## src/rtl/pwm_deadtime.sv

```systemverilog
// Complementary gate-drive stage: splits a PWM into high/low-side drives with a
// programmable both-off dead interval, plus enable and latched fault shutdown.
module pwm_deadtime #(
    parameter int unsigned DT_W = 8
) (
    input  logic            clock,
    input  logic            reset,
    input  logic            enable,
    input  logic            pwm_in,
    input  logic [DT_W-1:0] dead_time,
    input  logic            fault,
    input  logic            fault_clr,
    output logic            out_hi,
    output logic            out_lo,
    output logic            dead_active,
    output logic            fault_latched,
    output logic            pulse_drop
);

    typedef enum logic [2:0] {
        StOff,
        StDeadH,
        StHiOn,
        StDeadL,
        StLoOn
    } state_e;

    state_e          state_q, state_d;
    logic [DT_W-1:0] cnt_q, cnt_d;
    logic            fault_latched_q, fault_latched_d;
    logic            swallow;
    logic            out_hi_q, out_hi_d;
    logic            out_lo_q, out_lo_d;
    logic            dead_active_q, dead_active_d;
    logic            pulse_drop_q, pulse_drop_d;

    always_ff @(posedge clock or posedge reset) begin
        if (reset) begin
            state_q         <= StOff;
            cnt_q           <= '0;
            fault_latched_q <= 1'b0;
            out_hi_q        <= 1'b0;
            out_lo_q        <= 1'b0;
            dead_active_q   <= 1'b0;
            pulse_drop_q    <= 1'b0;
        end else begin
            state_q         <= state_d;
            cnt_q           <= cnt_d;
            fault_latched_q <= fault_latched_d;
            out_hi_q        <= out_hi_d;
            out_lo_q        <= out_lo_d;
            dead_active_q   <= dead_active_d;
            pulse_drop_q    <= pulse_drop_d;
        end
    end

    always_comb begin
        state_d = state_q;
        cnt_d   = cnt_q;
        swallow = 1'b0;

        // Set wins over clear when both are asserted.
        if (fault) begin
            fault_latched_d = 1'b1;
        end else if (fault_clr) begin
            fault_latched_d = 1'b0;
        end else begin
            fault_latched_d = fault_latched_q;
        end

        if (fault || !enable || fault_latched_q) begin
            state_d = StOff;
        end else begin
            unique case (state_q)
                StOff: begin
                    state_d = pwm_in ? StDeadH : StDeadL;
                    cnt_d   = dead_time;
                end
                StLoOn: begin
                    if (pwm_in) begin
                        state_d = StDeadH;
                        cnt_d   = dead_time;
                    end
                end
                StHiOn: begin
                    if (!pwm_in) begin
                        state_d = StDeadL;
                        cnt_d   = dead_time;
                    end
                end
                StDeadH: begin
                    // Low side is still off, so returning to it directly is safe.
                    if (!pwm_in) begin
                        state_d = StLoOn;
                        swallow = 1'b1;
                    end else if (cnt_q == '0) begin
                        state_d = StHiOn;
                    end else begin
                        cnt_d = cnt_q - DT_W'(1);
                    end
                end
                StDeadL: begin
                    if (pwm_in) begin
                        state_d = StHiOn;
                        swallow = 1'b1;
                    end else if (cnt_q == '0) begin
                        state_d = StLoOn;
                    end else begin
                        cnt_d = cnt_q - DT_W'(1);
                    end
                end
                default: state_d = StOff;
            endcase
        end
    end

    // Outputs decode the next state so they move on the same edge as the state.
    always_comb begin
        out_hi_d      = (state_d == StHiOn);
        out_lo_d      = (state_d == StLoOn);
        dead_active_d = (state_d == StDeadH) || (state_d == StDeadL);
        pulse_drop_d  = swallow;
    end

    assign out_hi        = out_hi_q;
    assign out_lo        = out_lo_q;
    assign dead_active   = dead_active_q;
    assign fault_latched = fault_latched_q;
    assign pulse_drop    = pulse_drop_q;

endmodule

```

## config.mk

```make
export PLATFORM = asap7
export DESIGN_NAME = pwm_deadtime
export DESIGN_NICKNAME = d
export VERILOG_FILES = /design/src/rtl/pwm_deadtime.sv
export SDC_FILE = /design/constraint.sdc
export NUM_CORES = 1
export LEC_CHECK = 0
export BUFFER_PORTS_ARGS = -buffer_cell BUFx2_ASAP7_75t_R
export CAP_MARGIN = 0
export CORE_MARGIN = 1.2
export CORE_UTILIZATION = 56
export CORNER = TC
export DETAILED_ROUTE_END_ITERATION = 10
export PLACE_DENSITY = 0.82
export SLEW_MARGIN = 40
export SYNTH_ARGS = -nofsm -noshare
export SYNTH_HDL_FRONTEND = slang
export SYNTH_SLANG_ARGS = --single-unit
```

## constraint.sdc

```tcl
# times in ps, capacitances in fF
create_clock -name clock -period 580 [get_ports clock]
set_input_delay 29 -clock clock [delete_from_list [all_inputs] [get_ports clock]]
set_output_delay 29 -clock clock [all_outputs]
set_load 5 [all_outputs]
```

# [Word-level counts from Yosys, hierarchy flattened]
# Index checks and enable logic that the tools add are counted.
# Widths: inputs -> output; s select.
[word_totals] ff_bits=16 in_bits=14 out_inout_bits=5 wordCells=51
[op_classes] n_addsub=1 n_eq_ne=12 n_mux=21 bitwise_logic=1 reduce_logical=9
[op_table] op="$mux 8" n=5
[op_table] op="$pmux 8 s5" n=1
[op_table] op="$mux 3" n=7
[op_table] op="$pmux 3 s5" n=1
[op_table] op="$eq 3x2->1 const B" n=4
[op_table] op="$logic_not 8->1" n=1
[op_table] op="$ne 2x2->1 const B" n=4
[op_table] op="$sub 8x1->8 const B" n=1
[op_table] op="$eq 3x1->1 const B" n=2
[op_table] op="$eq 3x3->1 const B" n=2
[op_table] op="$reduce_and 6->1" n=1
[op_table] op="$mux 1" n=5
[op_table] op="$reduce_bool 5->1" n=1
[op_table] op="$logic_not 3->1" n=1
[op_table] op="$logic_or 1x1->1" n=3
[op_table] op="$mux 2" n=1
[op_table] op="$pmux 1 s2" n=1
[op_table] op="$reduce_bool 2->1" n=1
[op_table] op="$logic_not 1->1" n=1
[op_table] op="$not 1->1" n=1

# [Depth between registers and ports, before layout]
# Gate-level depths: netlist of run 1.
[depth] depth_word=7 mapped_depth=7 ltp_nobuf=5

# [Worst setup path before layout of run 1]
# OpenSTA, ideal clock, no wires.
[synth_timing] path_kind="register to register" start="register state_q[0]" end="register cnt_q[6]" setup_time_ps=27.9 arrival_time_ps=230.9 required_time_ps=552.1 slack_ps=321.2 stages_incl_launch_ff=7 n_path_buf=1 synth_period_minus_slack_ps=258.8 cell_sequence="DFFASRHQNx1 INVx2 AND2x2 AO32x1 BUFx6f OA211x2 OAI22x1"
[synth_via] elab_chain_cells=3 word_cells_on_any_way=12 cone_classes="eq/ne: 8; mux: 1; reduce/logical: 3"
[synth_lines] element="start: declaration" line="28" rtl="state_e state_q, state_d;"
[synth_lines] element="start signal: assignment" line="39" rtl="state_q <= StOff;"
[synth_lines] element="start signal: assignment" line="47" rtl="state_q <= state_d;"
[synth_lines] element="$eq 3x2->1, or another cell as far along" line="74" rtl="unique case (state_q)"
[synth_lines] element="$reduce_bool 5->1 (no source line) / $ne 2x2->1 (equally long branches)"
[synth_lines] element="$reduce_and 6->1 (no source line)"
[synth_lines] element="end signal: assignment" line="48" rtl="cnt_q <= cnt_d;"
[synth_lines] element="end: declaration" line="29" rtl="logic [DT_W-1:0] cnt_q, cnt_d;"
# Several ways; a longest one is shown, not always the timed one.
# A chain may end at the register's enable or synchronous reset.

# [Worst setup path after layout of run 1]
[layout_timing] start="register cnt_q[0]" end="register cnt_q[3]"
[layout_via] elab_chain_cells=4 word_cells_on_any_way=6 cone_classes="add/sub: 1; mux: 4; reduce/logical: 1"
[layout_lines] element="$sub 8x1->8 / $logic_not 8->1 (equally long branches)"
[layout_lines] element="$mux 8 (*)" line="96, 106"
[layout_lines] element="$mux 8, on equally long branches" line="103, 93"
[layout_lines] element="$pmux 8 s5 (*)" line="74"
# Every way passes the cells marked *; elsewhere a longest branch is shown, timed or not. The select of a mux whose other input is x is not followed.

==> flow_metrics.env, run 1 <==
export IMPL_yosysWarnings=1
export IMPL_final_antenna_net_count=0
export IMPL_nNetsFinal=138
export IMPL_path_max_fanout=10
export IMPL_slew_viol_final=0
export IMPL_finalCritPeriodShare=0.493
export IMPL_drtIter0Drc=66
export IMPL_synth_simple_area_share=0.187
export IMPL_m4_usage=0.0262
export IMPL_synth_area_leader_cell="DFFASRHQNx1"
export IMPL_ys_seq_elements=14
export IMPL_relSlewSlack=0.588
export IMPL_fin_util=0.720
export IMPL_fin_crit_ps=286
export IMPL_avgSynthCellArea_um2=0.141
export IMPL_p_leak_uw=0.0105
export IMPL_setup_viol=0
export IMPL_die_width_um=7.18
export IMPL_m2_usage=0.125
export IMPL_area_delta_synth_final_pct=21.3
export IMPL_via_per_inst=6.41
export IMPL_grt_pass1_wl_um=400
export IMPL_grt_util_m3=0.122
export IMPL_start_kind="register"
export IMPL_start_util=0.594
export IMPL_h_tree_depth=1
export IMPL_fillCellCount=124
export IMPL_synth_ff_type="DFFASRHQNx1"
export IMPL_hp_class="in2reg"
export IMPL_path_clk_slew_ps=25
export IMPL_drive_gt1_frac=0.369
export IMPL_synth_most_common_cell="DFFASRHQNx1"
export IMPL_worstPathArrival_ps=312
export IMPL_wirelength_um=245
export IMPL_synth_area_top_cells="DFFASRHQNx1 41%, OA211x2 7.3%, AND3x1 6.8%"
export IMPL_cts_tree="done"
export IMPL_cts_setup_buffers=0
export IMPL_synth_xor_area_frac=0.0125
export IMPL_hold_slack_ps=3.48
export IMPL_status="completed"
export IMPL_die_h_um=7.18
export IMPL_synth_seq_area_share=0.415
export IMPL_dp_cells=152
export IMPL_synth_cells=91
export IMPL_cts_buffer_depth=2
export IMPL_first_global_vias=911
export IMPL_crit_start="cnt_q[0]"
export IMPL_fmax_ghz=3.50
export IMPL_setup_worst_path_end_class="register"
export IMPL_dp_hpwl_um=183
export IMPL_io_buffers=18
export IMPL_dieArea_um2=51.6
export IMPL_syn_area_um2=12.8
export IMPL_antennaDiodeCount=0
export IMPL_numCtsBuffers=3
export IMPL_synth_top_area_share=0.415
export IMPL_hold_viol_final=0
export IMPL_worstMarginPinSlew_ps=132
export IMPL_rr_startpoint="cnt_q[0]"
export IMPL_design_core_area_um2=21.6
export IMPL_place_congestion=0.509
export IMPL_maxCapViolCount=0
export IMPL_grt_busiest_layer="M2"
export IMPL_clock_sinks=14
export IMPL_fin_setup_tns_ps=0
export IMPL_cts_root_buf="BUFx2"
export IMPL_p_per_area_nw_per_um2=4420
export IMPL_rsz0062_at_grt="no"
export IMPL_fin_skew_ps=3.70
export IMPL_firstDrtPassIters=4
export IMPL_synth_comb_area_leader="compound AO/OA/AOI/OAI gates"
export IMPL_r2r_setup_slack_ps=294
export IMPL_synth_fa_ha_area_frac=0
export IMPL_grt_max_degree=16
export IMPL_grt_overflow=0
export IMPL_worstPathRequired_ps=606
export IMPL_min_delay_start="dead_time[1]"
export IMPL_wl_per_cell_um=1.57
export IMPL_vias=1000
export IMPL_stdcell_count=156
export IMPL_async_flop_share=1.00
export IMPL_synth_compound_area_frac=0.306
export IMPL_ir_drop_v=0.00201
export IMPL_grt_usage=0.0620
export IMPL_clk_latency_ps=42
export IMPL_route_detailed_drc=0
export IMPL_ios=19
export IMPL_synthTopCellsByCount="14 x DFFASRHQNx1, 11 x INVx1, 10 x AND3x1"
export IMPL_synth_distinct_cells=24
export IMPL_rows=17
export IMPL_path_class="reg2reg"
==> per-layer routing <==
metal  wire length [µm]  part of all wire
M7                    0                 0
M6                    0                 0
M5                   14             0.057
M4                   26              0.11
M3                  120              0.49
M2                   84              0.34
==> critical path: stages (launching register included) <==
cell         delay, ps
DFFASRHQNx1         88
AND4x1              43
NAND2x1             14
AO32x1              55
OA211x2             54
OAI22x1             15
==> sequential cells by signal (all words and copies together) (netlist names) <==
signal	flops
cnt_q	8
state_q	2
fault_latched	1
out_hi	1
out_lo	1
pulse_drop	1
==> power breakdown <==
part           total [µW]  internal (µW)  switching, µW  leakage (µW)
combinational        18.6           9.10           9.49       0.00804
sequential           36.1           28.5           7.57       0.00228
clock                14.0           5.37           8.68      0.000205
total                68.7           43.0           25.7        0.0105
==> logic make-up (layout without fill, tap and decap cells) <==
family,after synthesis,in the layout
buffers and inverters,16,34
AOI/OAI and AO/OA,33,33
and+or+nand+nor,26,26
xor gates and xnor gates,1,1
other,1,14
DFF,14,14
==> cells in the final DEF, fill, tap and decap left out <==
master,instances
OAI22x1,6
OAI21x1,1
AO21x1,4
AND4x1,2
AOI21x1,6
OA21x2,2
INVx1,11
AO21x2,1
BUFx2,22
NAND2x2,1
DFFASRHQNx1,14
AO33x2,1
NAND2x1,4
AND4x2,1
AND3x1,10
AOI22x1,1
INVx2,1
NOR2x1,1
TIEHIx1,14
AO32x1,3
OA211x2,8
XNOR2x2,1
AND2x2,7
==> what timing repair did <==
item                      4_1_cts  5_1_grt
resized for setup               0        0
hold endpoints to repair        1        0
hold buffers                    1        0
==> final timing paths <==
path                            end  cells after the start
min reg2reg                cnt_q[7]                      1
max reg2reg                cnt_q[3]                      5
min in group asynchronous  cnt_q[7]                      2
max in group asynchronous  cnt_q[5]                      2
max                        cnt_q[3]                      5
min                        cnt_q[1]                      3
==> area by class of cell <==
type	instances	area, µm²	share of cell area
clock buffers	3	0.219	0.0141
well taps	34	0.991	0.0638
multi-input cells	60	6.47	0.417
tie cells	14	0.612	0.0394
flip-flops and latches	14	5.31	0.342
inverters	12	0.539	0.0347
repair buffers	19	1.39	0.0892
==> metrics by stage <==
step | total power (µW) | instance area, µm² | setup WS, ps
floorplan | 53.2 | 13.4 | 321
global placement | 54.5 | 15.2 | 299
detailed placement | 54.9 | 15.2 | 295
CTS | 68.5 | 15.5 | 297
global route | 71.2 | 15.5 | 286
finish | 68.7 | 15.5 | 294
(Power assumes the default switching activity.)
==> run 2, diff against run 1 <==
CORE_UTILIZATION = 54   (was 56)
PLACE_DENSITY = 0.8   (was 0.82)
clock period = 280 ps   (was 580 ps; I/O delays follow)
==> flow_metrics.env, run 2 (synthesis gave the netlist of run 1 again) <==
export IMPL_wl_per_cell_um=1.45
export IMPL_fin_setup_tns_ps=0
export IMPL_finalCritPeriodShare=0.936
export IMPL_worstRegToRegCells=5
export IMPL_top_register="cnt_q"
export IMPL_grt_max_degree=15
export IMPL_grt_usage=0.0652
export IMPL_clk_latency_ps=43
export IMPL_hold_viol_final=0
export IMPL_routed_wl_m4_um=19
export IMPL_dr_wl_m3_um=127
export IMPL_cts_tree="done"
export IMPL_first_global_vias=1045
export IMPL_drive_gt1_frac=0.457
export IMPL_final_antenna_net_count=0
export IMPL_relSlewSlack=0.636
export IMPL_r2r_end="cnt_q[7]"
export IMPL_rr_startpoint="cnt_q[2]"
export IMPL_nNetsFinal=155
export IMPL_setup_viol=0
export IMPL_design_core_area_um2=22.1
export IMPL_slew_viol_final=0
export IMPL_io_buffers=18
export IMPL_multi_input_area_um2=6.49
export IMPL_fin_crit_ps=262
export IMPL_clock_sinks=14
export IMPL_layout_setup_ws_ps=18.0
export IMPL_start_kind="register"
export IMPL_status="completed"
export IMPL_largest_reg_flops=8
export IMPL_fmax_ghz=3.82
export IMPL_worstPathArrival_ps=286
export IMPL_die_h_um=7.27
export IMPL_start_util=0.580
export IMPL_h_tree_depth=1
export IMPL_power_uw=167
export IMPL_rows=17
export IMPL_die_width_um=7.27
export IMPL_path_class="reg2reg"
export IMPL_path_clk_slew_ps=28
export IMPL_p_per_area_nw_per_um2=9760
export IMPL_route_detailed_drc=0
export IMPL_seq_area_um2=5.31
export IMPL_antennaDiodeCount=0
export IMPL_firstDrtPassIters=3
export IMPL_final_common_cell="BUFx2"
export IMPL_ios=19
export IMPL_rsz0062_at_grt="no"
export IMPL_crit_start="cnt_q[2]"
export IMPL_fin_skew_ps=3.73
export IMPL_stdcell_area_um2=17.1
export IMPL_maxCapViolCount=0
export IMPL_cp_endpoint="cnt_q[7]"
export IMPL_wirelength_um=252
export IMPL_cts_root_buf="BUFx2"
export IMPL_mostFrequentLayoutCells="31 x BUFx2, 14 x DFFASRHQNx1, 14 x TIEHIx1"
export IMPL_setup_worst_path_end_class="register"
export IMPL_hp_class="in2reg"
export IMPL_grt_pass1_wl_um=443
export IMPL_cts_buffer_depth=2
export IMPL_r2r_setup_slack_ps=18
export IMPL_dpl_cell_area_um2=15.9
export IMPL_largestRegisters="cnt_q x8, state_q x2"
export IMPL_via_per_inst=6.05
export IMPL_post_place_ws_ps=7.33
export IMPL_wl_m2_um=94
export IMPL_numCtsBuffers=3
export IMPL_grt_overflow=0
export IMPL_path_max_fanout=10
export IMPL_dp_hpwl_um=187
export IMPL_vias=1053
export IMPL_hold_depth=4
export IMPL_p_leak_uw=0.0126
export IMPL_worstPathRequired_ps=304
export IMPL_drtIter0Drc=38
export IMPL_worstMarginPinSlew_ps=116
export IMPL_cts_setup_buffers=0
export IMPL_area_delta_synth_final_pct=33.4
export IMPL_dieArea_um2=52.8
export IMPL_place_congestion=0.507
export IMPL_ir_drop_v=0.00442
export IMPL_fillCellCount=123
==> run 2: cell count changes in the layout (fill, tap and decap cells not counted), sizes merged <==
cell | before | now
BUF | 22 | 40
==> run 2: worst min-delay path by stage <==
| stage | to | slack (ps) | startpoint |
|---|---|---|---|
| 5_1_grt | cnt_q[4] | 3 | dead_time[4] |
| 2_1_floorplan | fault_latched | 11 | fault_clr |
| 4_1_cts | fault_latched | 4 | fault |
| 3_3_place_gp | fault_latched | 27 | fault_clr |
| 3_5_place_dp | fault_latched | 27 | fault_clr |
| 6_report | cnt_q[4] | 4 | dead_time[4] |
==> run 2: per-stage QoR <==
stage	util	hold slack, ps	cells
floorplan	-	10.7	104
global placement	0.722	26.8	160
detailed placement	0.722	27.3	160
CTS	0.773	3.75	174
global route	0.774	3.09	174
finish	0.774	3.63	174
==> run 2: area by class of cell <==
cell class,count,area share
multi-input cells,60,0.380
flip-flops and latches,14,0.311
repair buffers,36,0.161
well taps,34,0.0581
tie cells,14,0.0359
inverters,12,0.0316
clock buffers,4,0.0231
==> run 2: repair_timing <==
| action | in CTS | in global routing |
|---|---|---|
| endpoints found under the setup margin | 0 | 1 |
| resized for setup | 0 | 1 |
| hold buffers | 10 | 0 |
| hold endpoints to repair | 21 | 0 |
==> run 2: power breakdown <==
group	total [µW]	internal, µW	leakage (µW)	switching [µW]
combinational	56.8	27.2	0.00988	29.6
clock	43.1	22.9	0.000443	20.2
sequential	66.7	58.9	0.00228	7.78
total	167	109	0.0126	57.5
==> run 2: layer usage <==
metal / global-route usage / vias up / part of all wire
M3: 0.138 / 65 / 0.50
M6: 0 / 0 / 0
M1: - / 412 / -
M5: 0.0258 / 0 / 0.048
M7: 0 / - / 0
M4: 0.0138 / 12 / 0.075
M2: 0.140 / 564 / 0.37
==> run 2: critical path, cell delays in order (launching register included) <==
cell         delay, ps
DFFASRHQNx1         70
AND4x1              46
NAND2x1             15
AO32x2              50
OA211x2             46
OAI22x1             13
==> run 3, diff against run 2 <==
ABC_AREA = 1   (was not set)
CORE_UTILIZATION = 55   (was 54)
==> flow_metrics.env, run 3 <==
export IMPL_start_util=0.595
export IMPL_rsz0062_at_grt="no"
export IMPL_worstPathArrival_ps=287
export IMPL_vias=1097
export IMPL_synth_area_leader_cell="DFFASRHQNx1"
export IMPL_grt_overflow=0
export IMPL_synth_seq_area_share=0.362
export IMPL_cts_buffer_depth=2
export IMPL_path_clk_slew_ps=24
export IMPL_synth_most_common_cell="INVx1"
export IMPL_cts_tree="done"
export IMPL_path_class="reg2reg"
export IMPL_nNetsFinal=174
export IMPL_setup_viol=0
export IMPL_design_core_area_um2=24.7
export IMPL_drtIter0Drc=22
export IMPL_ios=19
export IMPL_multi_input_area_um2=8.00
export IMPL_final_antenna_net_count=0
export IMPL_crit_buf_inv=2
export IMPL_fmax_ghz=3.80
export IMPL_p_per_area_nw_per_um2=8590
export IMPL_cp_slowest_cell="DFFASRHQNx1"
export IMPL_slew_viol_final=0
export IMPL_final_common_cell="BUFx2"
export IMPL_synth_distinct_cells=24
export IMPL_grt_pass1_wl_um=458
export IMPL_relSlewSlack=0.628
export IMPL_dieArea_um2=57.2
export IMPL_stdcell_area_um2=18.7
export IMPL_dpl_cell_area_um2=18.1
export IMPL_start_kind="register"
export IMPL_routed_wl_m4_um=24
export IMPL_hp_class="in2reg"
export IMPL_synth_area_top_cells="DFFASRHQNx1 36%, AOI21x1 13%, NAND2x1 6.6%"
export IMPL_synth_cells=113
export IMPL_synth_comb_area_leader="compound AO/OA/AOI/OAI gates"
export IMPL_setup_worst_path_end_class="register"
export IMPL_place_congestion=0.482
export IMPL_dr_wl_m3_um=141
export IMPL_drive_gt1_frac=0.367
export IMPL_path_max_fanout=6
export IMPL_top_layer_used="M5"
export IMPL_synthTopCellsByCount="19 x INVx1, 16 x AOI21x1, 14 x DFFASRHQNx1"
export IMPL_h_tree_depth=1
export IMPL_fin_skew_ps=2.61
export IMPL_first_global_vias=1083
export IMPL_worstMarginPinSlew_ps=119
export IMPL_grt_usage=0.0614
export IMPL_maxCapViolCount=0
export IMPL_fin_crit_ps=263
export IMPL_wl_m2_um=93
export IMPL_synth_fa_ha_area_frac=0
export IMPL_finalCritPeriodShare=0.939
export IMPL_seq_area_um2=5.31
export IMPL_worstRegToRegCells=8
export IMPL_antennaDiodeCount=0
export IMPL_io_buffers=18
export IMPL_via_per_inst=5.65
export IMPL_grt_max_degree=15
export IMPL_clk_latency_ps=41
export IMPL_critPathTopFamily="flip-flops"
export IMPL_firstDrtPassIters=2
export IMPL_numCtsBuffers=3
export IMPL_largestRegisters="cnt_q x8, state_q x2"
export IMPL_synth_xor_area_frac=0.0437
export IMPL_min_delay_start="dead_time[1]"
export IMPL_worstPathRequired_ps=304
export IMPL_path_common_cell="AOI21x1"
export IMPL_cts_resized=0
export IMPL_fin_util=0.759
export IMPL_r2r_setup_slack_ps=17
export IMPL_clock_sinks=14
export IMPL_max_stage_delay_ps=72
export IMPL_ys_seq_elements=14
export IMPL_synth_ff_type="DFFASRHQNx1"
export IMPL_status="completed"
export IMPL_fin_setup_tns_ps=0
export IMPL_largest_reg_flops=8
export IMPL_p_leak_uw=0.0134
export IMPL_cts_root_buf="BUFx2"
export IMPL_die_h_um=7.56
export IMPL_synth_simple_area_share=0.239
export IMPL_path_cells="NAND2x2 > NOR2x2 > NAND2x1 > INVx1 > OAI21x1 > BUFx3 > AOI21x1 > AOI21x1"
export IMPL_async_flop_share=1.00
export IMPL_syn_area_um2=14.7
export IMPL_rr_startpoint="cnt_q[1]"
export IMPL_wirelength_um=274
export IMPL_hold_depth=4
export IMPL_rows=18
export IMPL_synth_top_area_share=0.362
export IMPL_dp_hpwl_um=224
export IMPL_ir_drop_v=0.00356
export IMPL_synth_compound_area_frac=0.263
export IMPL_worstHoldEndpoint="cnt_q[1]"
export IMPL_die_width_um=7.56
export IMPL_fillCellCount=137
export IMPL_wl_per_cell_um=1.41
export IMPL_route_detailed_drc=0
export IMPL_avgSynthCellArea_um2=0.130
export IMPL_yosysWarnings=1
export IMPL_mostFrequentLayoutCells="26 x BUFx2, 19 x INVx1, 16 x AOI21x1"
export IMPL_hold_viol_final=0
export IMPL_r2r_end="cnt_q[7]"
export IMPL_area_delta_synth_final_pct=27.7
export IMPL_top_register="cnt_q"
run 3: cell count changes after synthesis, moves of 6 or more:
cell     before  now
AND3x1       10    4
NAND2x1       4   11
AOI21x1       6   16
INVx1        11   19
OAI22x1       6    0
OA211x2       8    1
OAI21x1       1    8
run 3: power by group:
group / internal [µW] / switching [µW]
Sequential: 57.8 / 7.83
Combinational: 29.0 / 37.7
Clock: 11.1 / 17.6
run 3: worst reg2reg max path: cells and delay by family (launching register included):
| family | cells | stage delay, ps |
|---|---|---|
| buffers and inverters | 2 | 52 |
| AND/OR/NAND/NOR | 3 | 68 |
| flip-flops | 1 | 72 |
| AO/OA/AOI/OAI | 3 | 54 |
run 3: worst max path at each step:
stage | startpoint | endpoint | slack (ps) | cells past startpoint
after floorplan | out_lo | cnt_q[0] | -10 | 9
after global placement | cnt_q[1] | cnt_q[7] | 19 | 8
after detailed placement | cnt_q[0] | cnt_q[3] | 8 | 8
after CTS | cnt_q[0] | cnt_q[7] | 9 | 8
after global routing | cnt_q[0] | cnt_q[7] | 4 | 8
final | cnt_q[1] | cnt_q[7] | 17 | 8
run 3: layout make-up:
class                      instances  area share
clock buffer                       3      0.0117
inverter                          23      0.0623
multi-input combinational         73       0.427
sequential                        14       0.283
tap                               36      0.0560
tie                               14      0.0327
timing repair buffer              31       0.127
run 3: logic make-up (layout without fill, tap and decap cells):
group                     Yosys count  in the layout
DFF                                14             14
other                               1             14
and+or+nand+nor                    34             34
buffers and inverters              25             57
AOI/OAI and AO/OA                  35             35
xor gates and xnor gates            4              4
run 3: per-stage QoR:
stage | setup slack, ps | cells | power (µW) | hold slack (ps)
2_1_floorplan | -10.2 | 126 | 120 | 10.7
3_3_place_gp | 18.8 | 185 | 131 | 26.7
3_5_place_dp | 7.80 | 185 | 132 | 27.4
4_1_cts | 8.68 | 193 | 161 | 4.63
5_1_grt | 4.29 | 194 | 167 | 5.78
6_report | 17.0 | 194 | 161 | 5.38
run 3: what timing repair did:
action,4_1_cts,5_1_grt
setup buffers,0,1
hold buffers,5,0
endpoints found under the setup margin,0,6
endpoints found under the hold margin,16,0
run 3: per-layer routing:
layer	vias to the layer above	global-route usage
M1	435	-
M2	585	0.127
M3	62	0.129
M4	15	0.0149
M5	0	0.0277
M6	0	0
M7	-	0
